<file path="src/rtl/rv32im_lsu_if.sv">
// Bus between the load/store sequencer and the non-pipelined memory stage.
// Field mapping to the memory stage: data_ready -> data_ready_i,
// clear -> clear_i, req_active <- ctrl_req_o, err <- err_o, rdata <- data_o.
interface rv32im_lsu_if;
    logic        data_ready;
    logic [31:0] addr;
    logic [31:0] wdata;
    logic [1:0]  word_size;
    logic        write;
    logic        clear;
    logic        req_active;
    logic        err;
    logic [31:0] rdata;

    modport master (
        output data_ready, addr, wdata, word_size, write, clear,
        input  req_active, err, rdata
    );

    modport slave (
        input  data_ready, addr, wdata, word_size, write, clear,
        output req_active, err, rdata
    );
endinterface

</file>
<file path="src/rtl/rv32im_lsu.sv">
// RV32 load/store sequencer: alignment trap, single-pulse issue to the memory
// stage, byte-lane replication for stores, extraction/extension for loads,
// and recovery of the memory stage after bus errors or timeouts.
module rv32im_lsu #(
    parameter int unsigned TIMEOUT_CYCLES = 255
) (
    input  logic        clk_i,
    input  logic        clear_i,
    input  logic        req_i,
    input  logic        write_i,
    input  logic [2:0]  funct3_i,
    input  logic [31:0] addr_i,
    input  logic [31:0] wdata_i,
    output logic        busy_o,
    output logic        done_o,
    output logic [1:0]  err_code_o,
    output logic [31:0] fault_addr_o,
    output logic [31:0] rdata_o,
    rv32im_lsu_if.master mem
);

    localparam int unsigned CNT_W = $clog2(TIMEOUT_CYCLES + 1);
    localparam logic [CNT_W-1:0] CNT_LAST = CNT_W'(TIMEOUT_CYCLES - 32'd1);
    localparam logic [CNT_W-1:0] CNT_ONE  = CNT_W'(32'd1);

    typedef enum logic [2:0] {
        ST_RECOVER    = 3'd0,
        ST_IDLE       = 3'd1,
        ST_ISSUE      = 3'd2,
        ST_WAIT_START = 3'd3,
        ST_WAIT_END   = 3'd4
    } state_t;

    // Replicate the right-justified store data across all byte lanes.
    function automatic logic [31:0] store_lanes(input logic [1:0] size, input logic [31:0] wd);
        logic [31:0] res;
        case (size)
            2'b00:   res = {4{wd[7:0]}};
            2'b01:   res = {2{wd[15:0]}};
            default: res = wd;
        endcase
        return res;
    endfunction

    // Align the addressed bytes to bit 0 and extend according to the width code.
    function automatic logic [31:0] load_extend(input logic [2:0] f3, input logic [1:0] off,
                                                input logic [31:0] word);
        logic [31:0] sh;
        logic [31:0] res;
        sh = word >> {off, 3'b000};
        case (f3)
            3'b000:  res = {{24{sh[7]}}, sh[7:0]};
            3'b001:  res = {{16{sh[15]}}, sh[15:0]};
            3'b100:  res = {24'h000000, sh[7:0]};
            3'b101:  res = {16'h0000, sh[15:0]};
            default: res = sh;
        endcase
        return res;
    endfunction

    state_t            state_r, state_nxt_s;
    logic [CNT_W-1:0]  cnt_r, cnt_nxt_s;
    logic [1:0]        pend_r, pend_nxt_s;
    logic              req_write_r;
    logic [2:0]        req_funct3_r;
    logic [31:0]       req_addr_r;
    logic              latch_s;
    logic              bad_s;
    logic              done_r, done_nxt_s;
    logic [1:0]        err_code_r, err_code_nxt_s;
    logic [31:0]       fault_addr_r, fault_addr_nxt_s;
    logic [31:0]       rdata_r, rdata_nxt_s;
    logic              busy_r, mem_clear_r, mem_data_ready_r;
    logic [31:0]       mem_addr_r, mem_data_r;
    logic [1:0]        mem_word_size_r;
    logic              mem_write_r;

    // Width code legality and natural-alignment check on the incoming request.
    always_comb begin
        bad_s = 1'b0;
        if ((funct3_i == 3'b011) || (funct3_i[2:1] == 2'b11) || (write_i && funct3_i[2])) begin
            bad_s = 1'b1;
        end else if ((funct3_i[1:0] == 2'b01) && addr_i[0]) begin
            bad_s = 1'b1;
        end else if ((funct3_i[1:0] == 2'b10) && (addr_i[1:0] != 2'b00)) begin
            bad_s = 1'b1;
        end else begin
            bad_s = 1'b0;
        end
    end

    // Next-state and next-output logic for the sequencer.
    always_comb begin
        state_nxt_s      = state_r;
        cnt_nxt_s        = '0;
        pend_nxt_s       = pend_r;
        latch_s          = 1'b0;
        done_nxt_s       = 1'b0;
        err_code_nxt_s   = 2'd0;
        fault_addr_nxt_s = fault_addr_r;
        rdata_nxt_s      = rdata_r;
        case (state_r)
            ST_RECOVER: begin
                state_nxt_s = ST_IDLE;
                if (pend_r != 2'd0) begin
                    done_nxt_s       = 1'b1;
                    err_code_nxt_s   = pend_r;
                    fault_addr_nxt_s = req_addr_r;
                    pend_nxt_s       = 2'd0;
                end else begin
                    pend_nxt_s = 2'd0;
                end
            end
            ST_IDLE: begin
                if (req_i && bad_s) begin
                    done_nxt_s       = 1'b1;
                    err_code_nxt_s   = 2'd1;
                    fault_addr_nxt_s = addr_i;
                end else if (req_i) begin
                    latch_s     = 1'b1;
                    state_nxt_s = ST_ISSUE;
                end else begin
                    state_nxt_s = ST_IDLE;
                end
            end
            ST_ISSUE: begin
                state_nxt_s = ST_WAIT_START;
            end
            ST_WAIT_START: begin
                if (mem.req_active) begin
                    state_nxt_s = ST_WAIT_END;
                    cnt_nxt_s   = cnt_r + CNT_ONE;
                end else if (cnt_r == CNT_LAST) begin
                    state_nxt_s = ST_RECOVER;
                    pend_nxt_s  = 2'd3;
                end else begin
                    cnt_nxt_s = cnt_r + CNT_ONE;
                end
            end
            ST_WAIT_END: begin
                if (!mem.req_active && mem.err) begin
                    state_nxt_s = ST_RECOVER;
                    pend_nxt_s  = 2'd2;
                end else if (!mem.req_active) begin
                    state_nxt_s    = ST_IDLE;
                    done_nxt_s     = 1'b1;
                    err_code_nxt_s = 2'd0;
                    if (!req_write_r) begin
                        rdata_nxt_s = load_extend(req_funct3_r, req_addr_r[1:0], mem.rdata);
                    end else begin
                        rdata_nxt_s = rdata_r;
                    end
                end else if (cnt_r == CNT_LAST) begin
                    state_nxt_s = ST_RECOVER;
                    pend_nxt_s  = 2'd3;
                end else begin
                    cnt_nxt_s = cnt_r + CNT_ONE;
                end
            end
            default: begin
                state_nxt_s = ST_RECOVER;
            end
        endcase
    end

    // State register.
    always_ff @(posedge clk_i or posedge clear_i) begin
        if (clear_i) begin
            state_r <= ST_RECOVER;
        end else begin
            state_r <= state_nxt_s;
        end
    end

    // Counter, latched request, and registered outputs.
    always_ff @(posedge clk_i or posedge clear_i) begin
        if (clear_i) begin
            cnt_r            <= '0;
            pend_r           <= 2'd0;
            req_write_r      <= 1'b0;
            req_funct3_r     <= 3'd0;
            req_addr_r       <= 32'd0;
            done_r           <= 1'b0;
            err_code_r       <= 2'd0;
            fault_addr_r     <= 32'd0;
            rdata_r          <= 32'd0;
            busy_r           <= 1'b1;
            mem_clear_r      <= 1'b1;
            mem_data_ready_r <= 1'b0;
            mem_addr_r       <= 32'd0;
            mem_data_r       <= 32'd0;
            mem_word_size_r  <= 2'd0;
            mem_write_r      <= 1'b0;
        end else begin
            cnt_r            <= cnt_nxt_s;
            pend_r           <= pend_nxt_s;
            done_r           <= done_nxt_s;
            err_code_r       <= err_code_nxt_s;
            fault_addr_r     <= fault_addr_nxt_s;
            rdata_r          <= rdata_nxt_s;
            busy_r           <= (state_nxt_s != ST_IDLE);
            mem_clear_r      <= (state_nxt_s == ST_RECOVER);
            mem_data_ready_r <= (state_nxt_s == ST_ISSUE);
            if (latch_s) begin
                req_write_r     <= write_i;
                req_funct3_r    <= funct3_i;
                req_addr_r      <= addr_i;
                mem_addr_r      <= addr_i;
                mem_data_r      <= write_i ? store_lanes(funct3_i[1:0], wdata_i) : 32'd0;
                mem_word_size_r <= funct3_i[1:0];
                mem_write_r     <= write_i;
            end else begin
                req_write_r     <= req_write_r;
                req_funct3_r    <= req_funct3_r;
                req_addr_r      <= req_addr_r;
                mem_addr_r      <= mem_addr_r;
                mem_data_r      <= mem_data_r;
                mem_word_size_r <= mem_word_size_r;
                mem_write_r     <= mem_write_r;
            end
        end
    end

    assign busy_o         = busy_r;
    assign done_o         = done_r;
    assign err_code_o     = err_code_r;
    assign fault_addr_o   = fault_addr_r;
    assign rdata_o        = rdata_r;
    assign mem.data_ready = mem_data_ready_r;
    assign mem.addr       = mem_addr_r;
    assign mem.wdata      = mem_data_r;
    assign mem.word_size  = mem_word_size_r;
    assign mem.write      = mem_write_r;
    assign mem.clear      = mem_clear_r;

endmodule

</file>
<file path="src/flat_wrapper.sv">
// flat-port wrapper written by rule: the top's interface ports become plain ports
module rv32im_lsu_flat 
#(
    parameter int unsigned TIMEOUT_CYCLES = 255
)
  (clk_i, clear_i, req_i, write_i, funct3_i, addr_i, wdata_i, busy_o, done_o, err_code_o, fault_addr_o, rdata_o, mem_data_ready, mem_addr, mem_wdata, mem_word_size, mem_write, mem_clear, mem_req_active, mem_err, mem_rdata);
  rv32im_lsu_if mem_i ();
  input  logic clk_i;
  input  logic clear_i;
  input  logic req_i;
  input  logic write_i;
  input  logic [2:0] funct3_i;
  input  logic [31:0] addr_i;
  input  logic [31:0] wdata_i;
  output logic busy_o;
  output logic done_o;
  output logic [1:0] err_code_o;
  output logic [31:0] fault_addr_o;
  output logic [31:0] rdata_o;
  output wire logic [$bits(mem_i.data_ready)-1:0] mem_data_ready;
  output wire logic [$bits(mem_i.addr)-1:0] mem_addr;
  output wire logic [$bits(mem_i.wdata)-1:0] mem_wdata;
  output wire logic [$bits(mem_i.word_size)-1:0] mem_word_size;
  output wire logic [$bits(mem_i.write)-1:0] mem_write;
  output wire logic [$bits(mem_i.clear)-1:0] mem_clear;
  input wire logic [$bits(mem_i.req_active)-1:0] mem_req_active;
  input wire logic [$bits(mem_i.err)-1:0] mem_err;
  input wire logic [$bits(mem_i.rdata)-1:0] mem_rdata;
  assign mem_data_ready = mem_i.data_ready;
  assign mem_addr = mem_i.addr;
  assign mem_wdata = mem_i.wdata;
  assign mem_word_size = mem_i.word_size;
  assign mem_write = mem_i.write;
  assign mem_clear = mem_i.clear;
  assign mem_i.req_active = mem_req_active;
  assign mem_i.err = mem_err;
  assign mem_i.rdata = mem_rdata;
  rv32im_lsu #(.TIMEOUT_CYCLES(TIMEOUT_CYCLES)) u_core (.clk_i(clk_i), .clear_i(clear_i), .req_i(req_i), .write_i(write_i), .funct3_i(funct3_i), .addr_i(addr_i), .wdata_i(wdata_i), .busy_o(busy_o), .done_o(done_o), .err_code_o(err_code_o), .fault_addr_o(fault_addr_o), .rdata_o(rdata_o), .mem(mem_i));
endmodule
</file>
<file path="config.mk">
export PLATFORM = asap7
export DESIGN_NAME = rv32im_lsu_flat
export DESIGN_NICKNAME = d
export VERILOG_FILES = /design/src/rtl/rv32im_lsu_if.sv /design/src/rtl/rv32im_lsu.sv /design/src/flat_wrapper.sv
export SDC_FILE = /design/constraint.sdc
export NUM_CORES = 1
export LEC_CHECK = 0
export BUFFER_PORTS_ARGS = -buffer_cell BUFx2_ASAP7_75t_R
export CAP_MARGIN = 20
export CORE_MARGIN = 0.5
export CORE_UTILIZATION = 50
export CORNER = TC
export CTS_BUF_LIST = BUFx8_ASAP7_75t_R
export CTS_CLUSTER_DIAMETER = 8
export DETAILED_ROUTE_END_ITERATION = 10
export HOLD_SLACK_MARGIN = 15.0
export PLACE_DENSITY = 0.82
export SLEW_MARGIN = 20
export SYNTH_ARGS = -nofsm -noshare
export SYNTH_HDL_FRONTEND = slang
export SYNTH_SLANG_ARGS = --single-unit
export TNS_END_PERCENT = 100
</file>
<file path="constraint.sdc">
# times in ps, capacitances in fF
create_clock -name clk_i -period 590 [get_ports clk_i]
set_clock_uncertainty 10 [all_clocks]
set_input_delay 29.5 -clock clk_i [delete_from_list [all_inputs] [get_ports clk_i]]
set_output_delay 29.5 -clock clk_i [all_outputs]
set_load 3 [all_outputs]
</file>
==> metrics.log, run 1 <==
[metrics] outcome: complete, no violations
[metrics] cell with the most instances after synthesis: INVx1_ASAP7_75t_R
[metrics] worst setup path category: reg2reg
[metrics] worst setup slack after layout: between 150 and 200 ps
[metrics] Static Leakage: roughly 0.11 uW
[metrics] class of the most critical hold timing path: in2reg
[metrics] H-tree levels: 4
[metrics] M2 routed wirelength after detailed routing: 948 um
[metrics] post-route clock period utilization: 0.736
[metrics] clock tree from TritonCTS: built
[metrics] total of flip-flops plus latches after synthesis: 151
[metrics] unrepaired setup endpoints after global routing: no
[metrics] final count of negative-setup-slack endpoints: 0
[metrics] post-CTS resize count: 0
[metrics] worst setup slack after placement: around 170 ps
[metrics] Total Negative Setup Slacks: 0 ps
[metrics] root buf cell: BUFx8_ASAP7_75t_R
[metrics] CTS Buf Count: 17
[metrics] all-layer global routing usage: 0.129
[metrics] wire length of the first global-routing pass: between 4000 and 5000 um
[metrics] post-DP HPWL: just under 2000 um
[metrics] layout net count: approximately 1,500
[metrics] register area share after synthesis: 0.477
[metrics] number of standard cells in the layout, taps in and fillers out: roughly 1,500
[metrics] Placeable Area: around 240 um2
[metrics] cell count after placement: 1,333
[metrics] Data arrival, critical path: 469 ps
[metrics] Max Slew Vio Count: 0
[metrics] residual overflow from global routing: 0
[metrics] Async S/R FF share, synth: 1.00
[metrics] Min Clock Period, post-route: 434 ps
[metrics] number of core rows: between 50 and 60
[metrics] primary flip-flop cell chosen by synthesis mapping: DFFASRHQNx1_ASAP7_75t_R
[metrics] die height: around 16 um
[metrics] remaining routing DRC violations: 0
[metrics] cell area after synthesis: 120 um2
[metrics] most common library cells after synthesis: INVx1_ASAP7_75t_R, DFFASRHQNx1_ASAP7_75t_R, AO21x1_ASAP7_75t_R
[metrics] via count of the first global-routing pass: approximately 9,300
[metrics] Post-CTS Setup Inserts: 0
[metrics] largest cells by area after synthesis: DFFASRHQNx1_ASAP7_75t_R, OA21x2_ASAP7_75t_R, INVx1_ASAP7_75t_R, AO21x1_ASAP7_75t_R, AOI22x1_ASAP7_75t_R
[metrics] fraction of final layout cells with drive strength greater than 1: 0.453
[metrics] Clock Sinks: 151
[metrics] via count normalized by instance count: ~6.6
[metrics] boundary pin count: between 200 and 250
[metrics] Critical Path Source Type: register
[metrics] total of warnings raised by yosys: 1
[metrics] maximum clock rate: between 2 and 2.5 GHz
[metrics] largest net degree at the start of global routing: 90
[metrics] mean area per synthesized cell: 0.136 um2
[metrics] clock latency at the later pin of the worst-skew pair: about 63 ps
[metrics] M4 WL: 341 um
[metrics] routability congestion estimate: ~0.57
[metrics] clk slew on worst S/H paths: between 15 and 20 ps
[metrics] Cell Pwr Density: 10,600 nW/um2
[metrics] amount of wire on M3 after detailed routing: ~1500 um
[metrics] total of buffers placed on input and output ports: between 200 and 250
[metrics] detailed-route via count: approximately 10,000
[metrics] top cell type by total area after synthesis: DFFASRHQNx1_ASAP7_75t_R
[metrics] area delta synth->final: 32.5%
[metrics] actual slew at the worst max-slew pin: around 220 ps
[metrics] area of the die: about 270 um2
[metrics] drt first-iter violations: approximately 210
[metrics] Maximum Capacitance Violations: 0
[metrics] chip width: roughly 16 um
[metrics] worst path required time: 624 ps
[metrics] relative max-transition margin: 0.317
[metrics] largest driver fanout on the critical path: 60
[metrics] antenna diode count: 0
[metrics] final hold violations: 0
[metrics] share of the synthesized area in the top cell type: 0.477
[metrics] Max clock buf depth: 2
[metrics] number of detailed-route iterations in the first pass: 4
[metrics] Final ANT Viol Nets: 0
[metrics] category of the worst setup path capture point: register
[metrics] wire length per cell after detailed routing: roughly 1.9 um
[metrics] Max rail drop VDD: ~3.9 mV
[metrics] instance count of the mapped netlist: a little under 900
[metrics] number of distinct standard cells referenced by the synthesized netlist: 35
[metrics] Routed WL: 2870 um
[metrics] effective utilization at floorplan: 0.505
-- power breakdown --
part,internal (uW),switching [uW],total (uW)
logic,404,481,885
clock network,112,116,228
registers,486,88.1,574
total,1000,686,1690
-- metrics by stage --
step | hold slack (ps) | area, um2 | total power (uW) | util
final | 16.8 | 159 | 1690 | 0.669
after global routing | 15.5 | 159 | 1740 | 0.669
after CTS | 15.1 | 159 | 1690 | 0.668
after detailed placement | 47.0 | 143 | 1440 | 0.603
after global placement | 46.9 | 143 | 1430 | 0.603
after floorplan | 25.9 | 126 | 1240 | -
-- layout by cell type, fill, tap and decap left out, types with 3 or more instances in the layout --
master                   synthesis  routed
AND2x2_ASAP7_75t_R              32      32
AO221x1_ASAP7_75t_R              3       3
AO22x2_ASAP7_75t_R              20      20
BUFx3_ASAP7_75t_R               11       6
DFFASRHQNx1_ASAP7_75t_R        151     151
NOR2x1_ASAP7_75t_R              37      37
INVx4_ASAP7_75t_R                1       4
AO22x1_ASAP7_75t_R              12      12
OA211x2_ASAP7_75t_R             23      23
OAI21x1_ASAP7_75t_R              3       3
OR4x1_ASAP7_75t_R                3       3
TIEHIx1_ASAP7_75t_R              1     151
INVx2_ASAP7_75t_R                0       5
AND3x1_ASAP7_75t_R              12      12
BUFx2_ASAP7_75t_R               47     399
NAND2x1_ASAP7_75t_R             36      36
AO21x1_ASAP7_75t_R              85      85
AOI21x1_ASAP7_75t_R             20      20
OAI22x1_ASAP7_75t_R              8       8
AOI22x1_ASAP7_75t_R             25      25
OR3x1_ASAP7_75t_R               38      38
OR2x2_ASAP7_75t_R               37      37
INVx1_ASAP7_75t_R              180     179
BUFx8_ASAP7_75t_R                0      18
OA21x2_ASAP7_75t_R              79      79
-- flip-flops by register name (all words and copies together) (netlist names), 2 cells and up --
register,cells
u_core.cnt_r,8
u_core.req_funct3_r,2
u_core.req_addr_r,32
u_core.fault_addr_o,32
u_core.mem.wdata,32
u_core.err_code_o,2
u_core.pend_r,2
u_core.state_r,3
u_core.rdata_o,32
-- what timing repair did --
action                                 4_1_cts  5_1_grt
hold buffers                               157        1
endpoints found under the hold margin      184        3
setup endpoints to repair                    0        0
-- per-layer routing --
| layer | global-route usage | up-vias | share of wire |
|---|---|---|---|
| M1 | - | 3740 | - |
| M2 | 0.300 | 5339 | 0.33 |
| M3 | 0.273 | 781 | 0.51 |
| M4 | 0.0300 | 162 | 0.12 |
| M5 | 0.0296 | 0 | 0.038 |
| M6 | 0 | 0 | 0 |
| M7 | 0 | - | 0 |
-- worst max-delay path, cell delays in order (launching register included) --
cell and delay [ps]:
DFFASRHQNx1_ASAP7_75t_R 90, NAND2x2_ASAP7_75t_R 80, OR2x2_ASAP7_75t_R 43, OR3x1_ASAP7_75t_R 27, BUFx3_ASAP7_75t_R 77, AO22x2_ASAP7_75t_R 49, BUFx2_ASAP7_75t_R 18
-- logic make-up (layout without fill, tap and decap cells) --
family,after synthesis,after routing,synth area share
AOI/OAI and AO/OA,283,283,0.262
xor gates and xnor gates,2,2,0.00267
buffers and inverters,243,618,0.108
DFF,151,151,0.477
other,1,151,0.000365
and+or+nand+nor,202,202,0.150
-- cell type report --
class	count	area [um2]
Clock inverter	12	0.977
Inverter	181	8.00
Fill cell	1207	78.7
Multi-Input combinational cell	487	49.7
Tap cell	114	3.32
Tie cell	151	6.60
Clock buffer	18	3.15
Sequential cell	151	57.2
Timing Repair Buffer	407	29.9
-- worst paths after layout --
path	startpoint	endpoint	slack, ps	depth (start not counted)
min in group asynchronous	clear_i	u_core.mem.data_ready	31	4
setup / recovery	u_core.state_r[2]	u_core.mem.wdata[4]	156	6
hold reg to reg	u_core.rdata_o[9]	u_core.rdata_o[9]	46	1
max in group asynchronous	clear_i	u_core.cnt_r[3]	377	5
hold / removal	wdata_i[6]	u_core.mem.wdata[6]	17	4
setup reg to reg	u_core.state_r[2]	u_core.mem.wdata[4]	156	6
No activity file was read; power rests on OpenSTA's default activity.
==> run 2, diff against run 1 <==
--- a/config.mk
+++ b/config.mk
@@ -8,13 +8,13 @@
 export BUFFER_PORTS_ARGS = -buffer_cell BUFx2_ASAP7_75t_R
 export CAP_MARGIN = 20
 export CORE_MARGIN = 0.5
-export CORE_UTILIZATION = 50
+export CORE_UTILIZATION = 55
 export CORNER = TC
 export CTS_BUF_LIST = BUFx8_ASAP7_75t_R
 export CTS_CLUSTER_DIAMETER = 8
 export DETAILED_ROUTE_END_ITERATION = 10
 export HOLD_SLACK_MARGIN = 15.0
-export PLACE_DENSITY = 0.82
+export PLACE_DENSITY = 0.85
 export SLEW_MARGIN = 20
 export SYNTH_ARGS = -nofsm -noshare
 export SYNTH_HDL_FRONTEND = slang
==> constraint.sdc (replaced) <==
# times in ps, capacitances in fF
create_clock -name clk_i -period 400 [get_ports clk_i]
set_clock_uncertainty 10 [all_clocks]
set_input_delay 20 -clock clk_i [delete_from_list [all_inputs] [get_ports clk_i]]
set_output_delay 20 -clock clk_i [all_outputs]
set_load 3 [all_outputs]
==> run 2 against run 1 <==
  * Routed wire length rose by 8.8%
  * Global-route usage rose by 2.4 points
  * Final cell count rose by 5.5%
  * Sequential power rose by 47%
  * Fmax rose by 16%
  * Sequential share of layout area fell by 1.6 points
  * Combinational power rose by 56%
  * Clock power rose by 56%
  * Critical path depth did not move
  * Setup slack got worse by 130 ps
  * Sequential cell count did not move
  * Final area rose by 4.5%
  * Largest cell class unchanged
==> metrics.log, run 2 (synthesized netlist as in run 1, its figures left out) <==
[metrics] wire length per cell after detailed routing: 1.95 um (+3.2%)
[metrics] number of standard cells in the layout, taps in and fillers out: 1,604 (+5.5%)
[metrics] Switching Fraction: 0.408 (+0.00230)
[metrics] largest driver fanout on the critical path: 65 (+8.3%)
[metrics] P_sw: 1050 uW (+54%)
[metrics] post-route clock period utilization: 0.932 (+0.196)
[metrics] Critical Path Source Type: register
[metrics] clock tree from TritonCTS: built
[metrics] worst path required time: 435 ps (-189 ps)
[metrics] Min Clock Period, post-route: 373 ps (-61.5 ps)
[metrics] Data arrival, critical path: 408 ps (-61 ps)
[metrics] area delta synth->final: 38.6%
[metrics] most common library cell in the layout ignoring fill and taps: BUFx2_ASAP7_75t_R
[metrics] clock latency at the later pin of the worst-skew pair: 64 ps (about the same)
[metrics] total of buffers placed on input and output ports: 241 (unchanged)
[metrics] antenna diode count: 0 (unchanged)
[metrics] worst setup path category: reg2reg
[metrics] class of the most critical hold timing path: in2reg
[metrics] relative max-transition margin: 0.365 (+0.0481)
[metrics] wire length of the first global-routing pass: 4840 um (+8.2%)
[metrics] boundary pin count: 242 (unchanged)
[metrics] area of the die: 249 um2 (-8.5%)
[metrics] share of total power in combinational logic: 0.536 (+0.012)
[metrics] via count of the first global-routing pass: 9,926 (+7.2%)
[metrics] worst-path cell with the longest stage delay: DFFASRHQNx1_ASAP7_75t_R
[metrics] Routed WL: 3130 um (+8.8%)
[metrics] portion of total power attributed to the clock network: 0.138 (+0.003)
[metrics] commonest cells after routing, fill and taps aside: BUFx2_ASAP7_75t_R, INVx1_ASAP7_75t_R, DFFASRHQNx1_ASAP7_75t_R, TIEHIx1_ASAP7_75t_R, AO21x1_ASAP7_75t_R
[metrics] fraction of final layout cells with drive strength greater than 1: 0.485 (+0.0319)
[metrics] remaining routing DRC violations: 0 (unchanged)
[metrics] detailed-route via count: 10,800 (+8.2%)
[metrics] Maximum Capacitance Violations: 0 (unchanged)
[metrics] layout net count: 1,588 (+5.8%)
[metrics] clk slew on worst S/H paths: 18 ps (about the same)
[metrics] Clock Sinks: 151 (unchanged)
[metrics] via count normalized by instance count: 6.76 (+2.6%)
[metrics] final count of negative-setup-slack endpoints: 0 (unchanged)
[metrics] Post-CTS Setup Inserts: 0 (unchanged)
[metrics] outcome: complete, no violations
[metrics] Max Slew Vio Count: 0 (unchanged)
[metrics] Static Leakage: 0.121 uW (+7.8%)
[metrics] Max rail drop VDD: 5.94 mV (+53%)
[metrics] Max clock buf depth: 2 (unchanged)
[metrics] Placeable Area: 214 um2 (-9.9%)
[metrics] category of the worst setup path capture point: register
[metrics] peak per-stage delay on the critical path: 88 ps (-2 ps)
[metrics] number of core rows: 54 (-5.3%)
[metrics] all-layer global routing usage: 0.153 (+0.0236)
[metrics] routability congestion estimate: 0.575 (+1.4%)
[metrics] effective utilization at floorplan: 0.560 (+0.0554)
[metrics] largest net degree at the start of global routing: 80 (-11%)
[metrics] chip width: 15.8 um (-4.4%)
[metrics] final hold violations: 0 (unchanged)
[metrics] H-tree levels: 4 (unchanged)
[metrics] CTS Buf Count: 17 (unchanged)
[metrics] residual overflow from global routing: 0 (unchanged)
[metrics] sequential share of power: 0.326 (-0.014)
[metrics] Total Negative Setup Slacks: 0 ps (unchanged)
[metrics] post-DP HPWL: 1940 um (+0.76%)
[metrics] actual slew at the worst max-slew pin: 203 ps (-15.4 ps)
[metrics] maximum clock rate: 2.68 GHz (+16%)
[metrics] root buf cell: BUFx8_ASAP7_75t_R
[metrics] die height: 15.8 um (-4.4%)
[metrics] internal power: 1530 uW (+52%)
[metrics] drt first-iter violations: 270 (+28%)
[metrics] Cell Pwr Density: 15,500 nW/um2 (+46%)
[metrics] cell count after placement: 1,337 (+0.30%)
[metrics] unrepaired setup endpoints after global routing: no
[metrics] Cell Chain, Critical Path: BUFx6f > NOR2x1 > AO32x2 > BUFx6f > NOR2x1 > AO21x1
[metrics] number of detailed-route iterations in the first pass: 4 (unchanged)
[metrics] Final ANT Viol Nets: 0 (unchanged)
==> run 2: worst max-delay path: cells and delay by family (launching register included) <==
family	cells	cell delay [ps]
AO/OA/AOI/OAI	2	75
buffers and inverters	2	78
AND/OR/NAND/NOR	2	72
flip-flops	1	88
==> run 2: per-layer routing <==
layer | global-route usage | vias to the layer above | routed length, um
M1 | - | 3916 | -
M2 | 0.348 | 5724 | 950
M3 | 0.316 | 1019 | 1590
M4 | 0.0417 | 180 | 444
M5 | 0.0447 | 0 | 143
M6 | 0 | 0 | 0
M7 | 0 | - | 0
==> run 2: layout make-up <==
| cell class | instances | area [um2] |
|---|---|---|
| Sequential cell | 151 | 57.2 |
| Multi-Input combinational cell | 487 | 49.7 |
| Fill cell | 994 | 48.0 |
| Timing Repair Buffer | 494 | 36.6 |
| Inverter | 181 | 8.00 |
| Tie cell | 151 | 6.60 |
| Clock buffer | 18 | 3.15 |
| Tap cell | 108 | 3.15 |
| Clock inverter | 14 | 1.63 |
==> run 2: final timing paths <==
path                                          from                      end  slack [ps]  cells past startpoint
worst min register to register  u_core.rdata_o[22]       u_core.rdata_o[22]          47                      1
min in group asynchronous                  clear_i    u_core.mem.data_ready          30                      5
worst min-delay path                       mem_err         u_core.pend_r[0]          16                      5
worst max register to register   u_core.state_r[0]  u_core.fault_addr_o[14]          27                      6
worst max-delay path             u_core.state_r[0]  u_core.fault_addr_o[14]          27                      6
max in group asynchronous                  clear_i     u_core.req_addr_r[8]         236                      6
==> run 2: stage by stage <==
step           power (uW)  area [um2]  hold WS (ps)   util  setup WS [ps]
4_1_cts              2560         166          15.4  0.773           45.9
6_report             2580         166          16.1  0.776           27.1
3_3_place_gp         2120         144          38.9  0.674           54.7
5_1_grt              2650         166          15.0  0.776           25.9
3_5_place_dp         2130         144          39.1  0.674           49.3
2_1_floorplan        1820         126          16.4      -           80.9
==> run 2: power groups by stage <==
stage | combinational (uW) | sequential [uW] | clock [uW]
after floorplan | 998 | 826 | 0
after global placement | 1270 | 848 | 0
after detailed placement | 1280 | 850 | 0
after CTS | 1370 | 840 | 354
after global routing | 1440 | 852 | 366
final | 1380 | 842 | 355
==> run 2: repair_timing <==
| action | 4_1_cts | 5_1_grt |
|---|---|---|
| endpoints found under the hold margin | 216 | 7 |
| hold buffers | 228 | 7 |
| resized for setup | 0 | 0 |
| endpoints found under the setup margin | 0 | 0 |
==> run 3, diff against run 2 <==
--- a/config.mk
+++ b/config.mk
@@ -7,6 +7,7 @@
 export LEC_CHECK = 0
 export BUFFER_PORTS_ARGS = -buffer_cell BUFx2_ASAP7_75t_R
 export CAP_MARGIN = 20
+export CORE_ASPECT_RATIO = 1.25
 export CORE_MARGIN = 0.5
 export CORE_UTILIZATION = 55
 export CORNER = TC
==> run 3 against run 2 <==
  * Count of clock-buffer cells in the layout up 2
  * Total power up 0.83%
  * Final area about the same
  * Setup slack worse by 8.3 ps
  * Die area about the same
  * Final cell count up 0.19%
  * Worst hold slack better by 2.1 ps
  * Core utilization up 0.64 points
  * Sequential power up 0.5%
  * Via count up 0.30%
  * Critical endpoint is now u_core.fault_addr_o[27]
==> metrics.log, run 3 (synthesized netlist as in run 1, its figures left out) <==
[metrics] Max clock buf depth: 2 (unchanged)
[metrics] Crit. path cell count: 6 (unchanged)
[metrics] most used cell along the critical path: NOR2x1_ASAP7_75t_R
[metrics] detailed-route via count: 10,900 (+0.30%)
[metrics] chip width: 14.2 um (-9.9%)
[metrics] relative max-transition margin: 0.371 (+0.00611)
[metrics] clk slew on worst S/H paths: 17 ps (about the same)
[metrics] Maximum Capacitance Violations: 0 (unchanged)
[metrics] number of detailed-route iterations in the first pass: 4 (unchanged)
[metrics] worst path required time: 434 ps (about the same)
[metrics] clock tree from TritonCTS: built
[metrics] fraction of final layout cells with drive strength greater than 1: 0.482 (-0.00245)
[metrics] commonest cells after routing, fill and taps aside: BUFx2_ASAP7_75t_R, INVx1_ASAP7_75t_R, DFFASRHQNx1_ASAP7_75t_R, TIEHIx1_ASAP7_75t_R, AO21x1_ASAP7_75t_R
[metrics] routability congestion estimate: 0.626 (+8.8%)
[metrics] M4 WL: 418 um (-5.9%)
[metrics] wire length per cell after detailed routing: 1.98 um (+1.5%)
[metrics] Data arrival, critical path: 416 ps (+7 ps)
[metrics] flop2flop setup slack: 19 ps (-8 ps)
[metrics] Placeable Area: 213 um2 (-0.74%)
[metrics] Max Slew Vio Count: 0 (unchanged)
[metrics] final count of negative-setup-slack endpoints: 0 (unchanged)
[metrics] antenna diode count: 0 (unchanged)
[metrics] worst path bufs/invs: 1 (-1)
[metrics] number of core rows: 60 (+11%)
[metrics] final hold violations: 0 (unchanged)
[metrics] Total Negative Setup Slacks: 0 ps (unchanged)
[metrics] total of buffers placed on input and output ports: 241 (unchanged)
[metrics] Cell Pwr Density: 15,600 nW/um2 (+0.75%)
[metrics] Critical Path Source Type: register
[metrics] root buf cell: BUFx8_ASAP7_75t_R
[metrics] unrepaired setup endpoints after global routing: no
[metrics] remaining routing DRC violations: 0 (unchanged)
[metrics] Cell Chain, Critical Path: NAND2x2 > NOR2x1 > AO32x2 > BUFx10 > NOR2x1 > AO21x1
[metrics] class of the most critical hold timing path: in2reg
[metrics] all-layer global routing usage: 0.157 (+0.00442)
[metrics] depth of the worst register-to-register path: 6 (unchanged)
[metrics] worst-path cell with the longest stage delay: DFFASRHQNx1_ASAP7_75t_R
[metrics] most common library cell in the layout ignoring fill and taps: BUFx2_ASAP7_75t_R
[metrics] largest driver fanout on the critical path: 31 (-52%)
[metrics] Reg2Reg Launch Point: u_core.state_r[1]
[metrics] start point of the worst hold path: mem_err
[metrics] number of standard cells in the layout, taps in and fillers out: 1,607 (+0.19%)
[metrics] drt first-iter violations: 288 (+6.7%)
[metrics] residual overflow from global routing: 0 (unchanged)
[metrics] fill cell total of the finished layout: 976 (-1.8%)
[metrics] post-DP HPWL: 1970 um (+1.5%)
[metrics] Clock Sinks: 151 (unchanged)
[metrics] post-route clock period utilization: 0.953 (+0.0209)
[metrics] peak per-stage delay on the critical path: 88 ps (about the same)
[metrics] actual slew at the worst max-slew pin: 201 ps (-1.95 ps)
[metrics] layout net count: 1,579 (-0.57%)
[metrics] wire length of the first global-routing pass: 4930 um (+2.0%)
[metrics] amount of wire on M3 after detailed routing: 1670 um (+5.0%)
[metrics] outcome: complete, no violations
[metrics] M2 routed wirelength after detailed routing: 897 um (-5.6%)
[metrics] largest net degree at the start of global routing: 73 (-8.8%)
[metrics] maximum clock rate: 2.62 GHz (-2.2%)
[metrics] boundary pin count: 242 (unchanged)
[metrics] Final ANT Viol Nets: 0 (unchanged)
[metrics] cell count after placement: 1,347 (+0.75%)
[metrics] via count normalized by instance count: 6.77 (+0.12%)
[metrics] Max rail drop VDD: 5.39 mV (-9.2%)
[metrics] clock latency at the later pin of the worst-skew pair: 64 ps (about the same)
[metrics] via count of the first global-routing pass: 10,000 (+0.85%)
[metrics] kind of cell with the highest combined delay on the critical path: simple AND/OR/NAND/NOR gates
[metrics] Static Leakage: 0.121 uW (about the same)
[metrics] area delta synth->final: 38.7% (about the same)
[metrics] CTS Buf Count: 17 (unchanged)
[metrics] effective utilization at floorplan: 0.564 (+0.00415)
[metrics] endpoint of the most critical register-to-register path: u_core.fault_addr_o[27]
[metrics] die height: 17.5 um (+11%)
[metrics] worst setup path category: reg2reg
[metrics] worst setup slack after layout: 18.8 ps (-8.35 ps)
[metrics] H-tree levels: 4 (unchanged)
[metrics] Worst Hold End: u_core.pend_r[0]
[metrics] area of the die: 249 um2 (about the same)
[metrics] category of the worst setup path capture point: register
[metrics] crit path launch: u_core.state_r[1]
[metrics] Min Clock Period, post-route: 381 ps (+8.35 ps)
[metrics] cell count of the worst hold path: 5 (unchanged)
[metrics] Routed WL: 3180 um (+1.7%)
[metrics] worst setup slack after placement: 35.1 ps (-14.2 ps)
## run 3: changes by cell type in the layout (fill, tap and decap cells not counted), sizes merged
cell	change
BUF	-7
INV	-2
## run 3: power breakdown
group | leakage, uW | internal (uW) | switching, uW
logic | 0.0892 | 643 | 744
clock network | 0.00611 | 185 | 184
registers | 0.0259 | 717 | 129
total | 0.121 | 1540 | 1060
## run 3: cell type report
cell class / instances / area [um2] / share of cell area
clock buffers: 20 / 3.50 / 0.0210
tie cells: 151 / 6.60 / 0.0397
flip-flops and latches: 151 / 57.2 / 0.344
multi-input cells: 487 / 49.7 / 0.299
repair buffers: 485 / 36.2 / 0.218
clock inverters: 12 / 1.53 / 0.00921
well taps: 120 / 3.50 / 0.0210
inverters: 181 / 8.00 / 0.0481
## run 3: worst max path at each step
stage	slack [ps]	end
finish	19	u_core.fault_addr_o[27]
global placement	44	u_core.fault_addr_o[10]
CTS	30	u_core.fault_addr_o[5]
detailed placement	35	u_core.fault_addr_o[5]
global route	6	u_core.fault_addr_o[8]
floorplan	81	u_core.busy_o
## run 3: through the flow
step                hold slack (ps)  total power [uW]  area, um2   util
global route                   15.4              2680        166  0.782
floorplan                      16.4              1820        126      -
CTS                            15.2              2580        166  0.780
global placement               38.7              2120        145  0.680
finish                         18.1              2600        166  0.782
detailed placement             38.0              2140        145  0.680
## run 3: worst register-to-register path: stages (launching register included)
cell,delay (ps)
DFFASRHQNx1_ASAP7_75t_R,88
NAND2x2_ASAP7_75t_R,57
NOR2x1_ASAP7_75t_R,50
AO32x2_ASAP7_75t_R,71
BUFx10_ASAP7_75t_R,45
NOR2x1_ASAP7_75t_R,23
AO21x1_ASAP7_75t_R,18
## run 3: timing repair
item,in CTS,in global routing
endpoints found under the hold margin,209,22
hold buffers,222,6
setup buffers,0,0
resized for setup,0,0
## run 3: per-layer routing
layer,vias to the layer above,track usage,share of wire
M7,-,0,0
M6,0,0,0
M5,0,0.0633,0.061
M4,225,0.0327,0.13
M3,1056,0.338,0.52
M2,5693,0.337,0.28
M1,3898,-,-
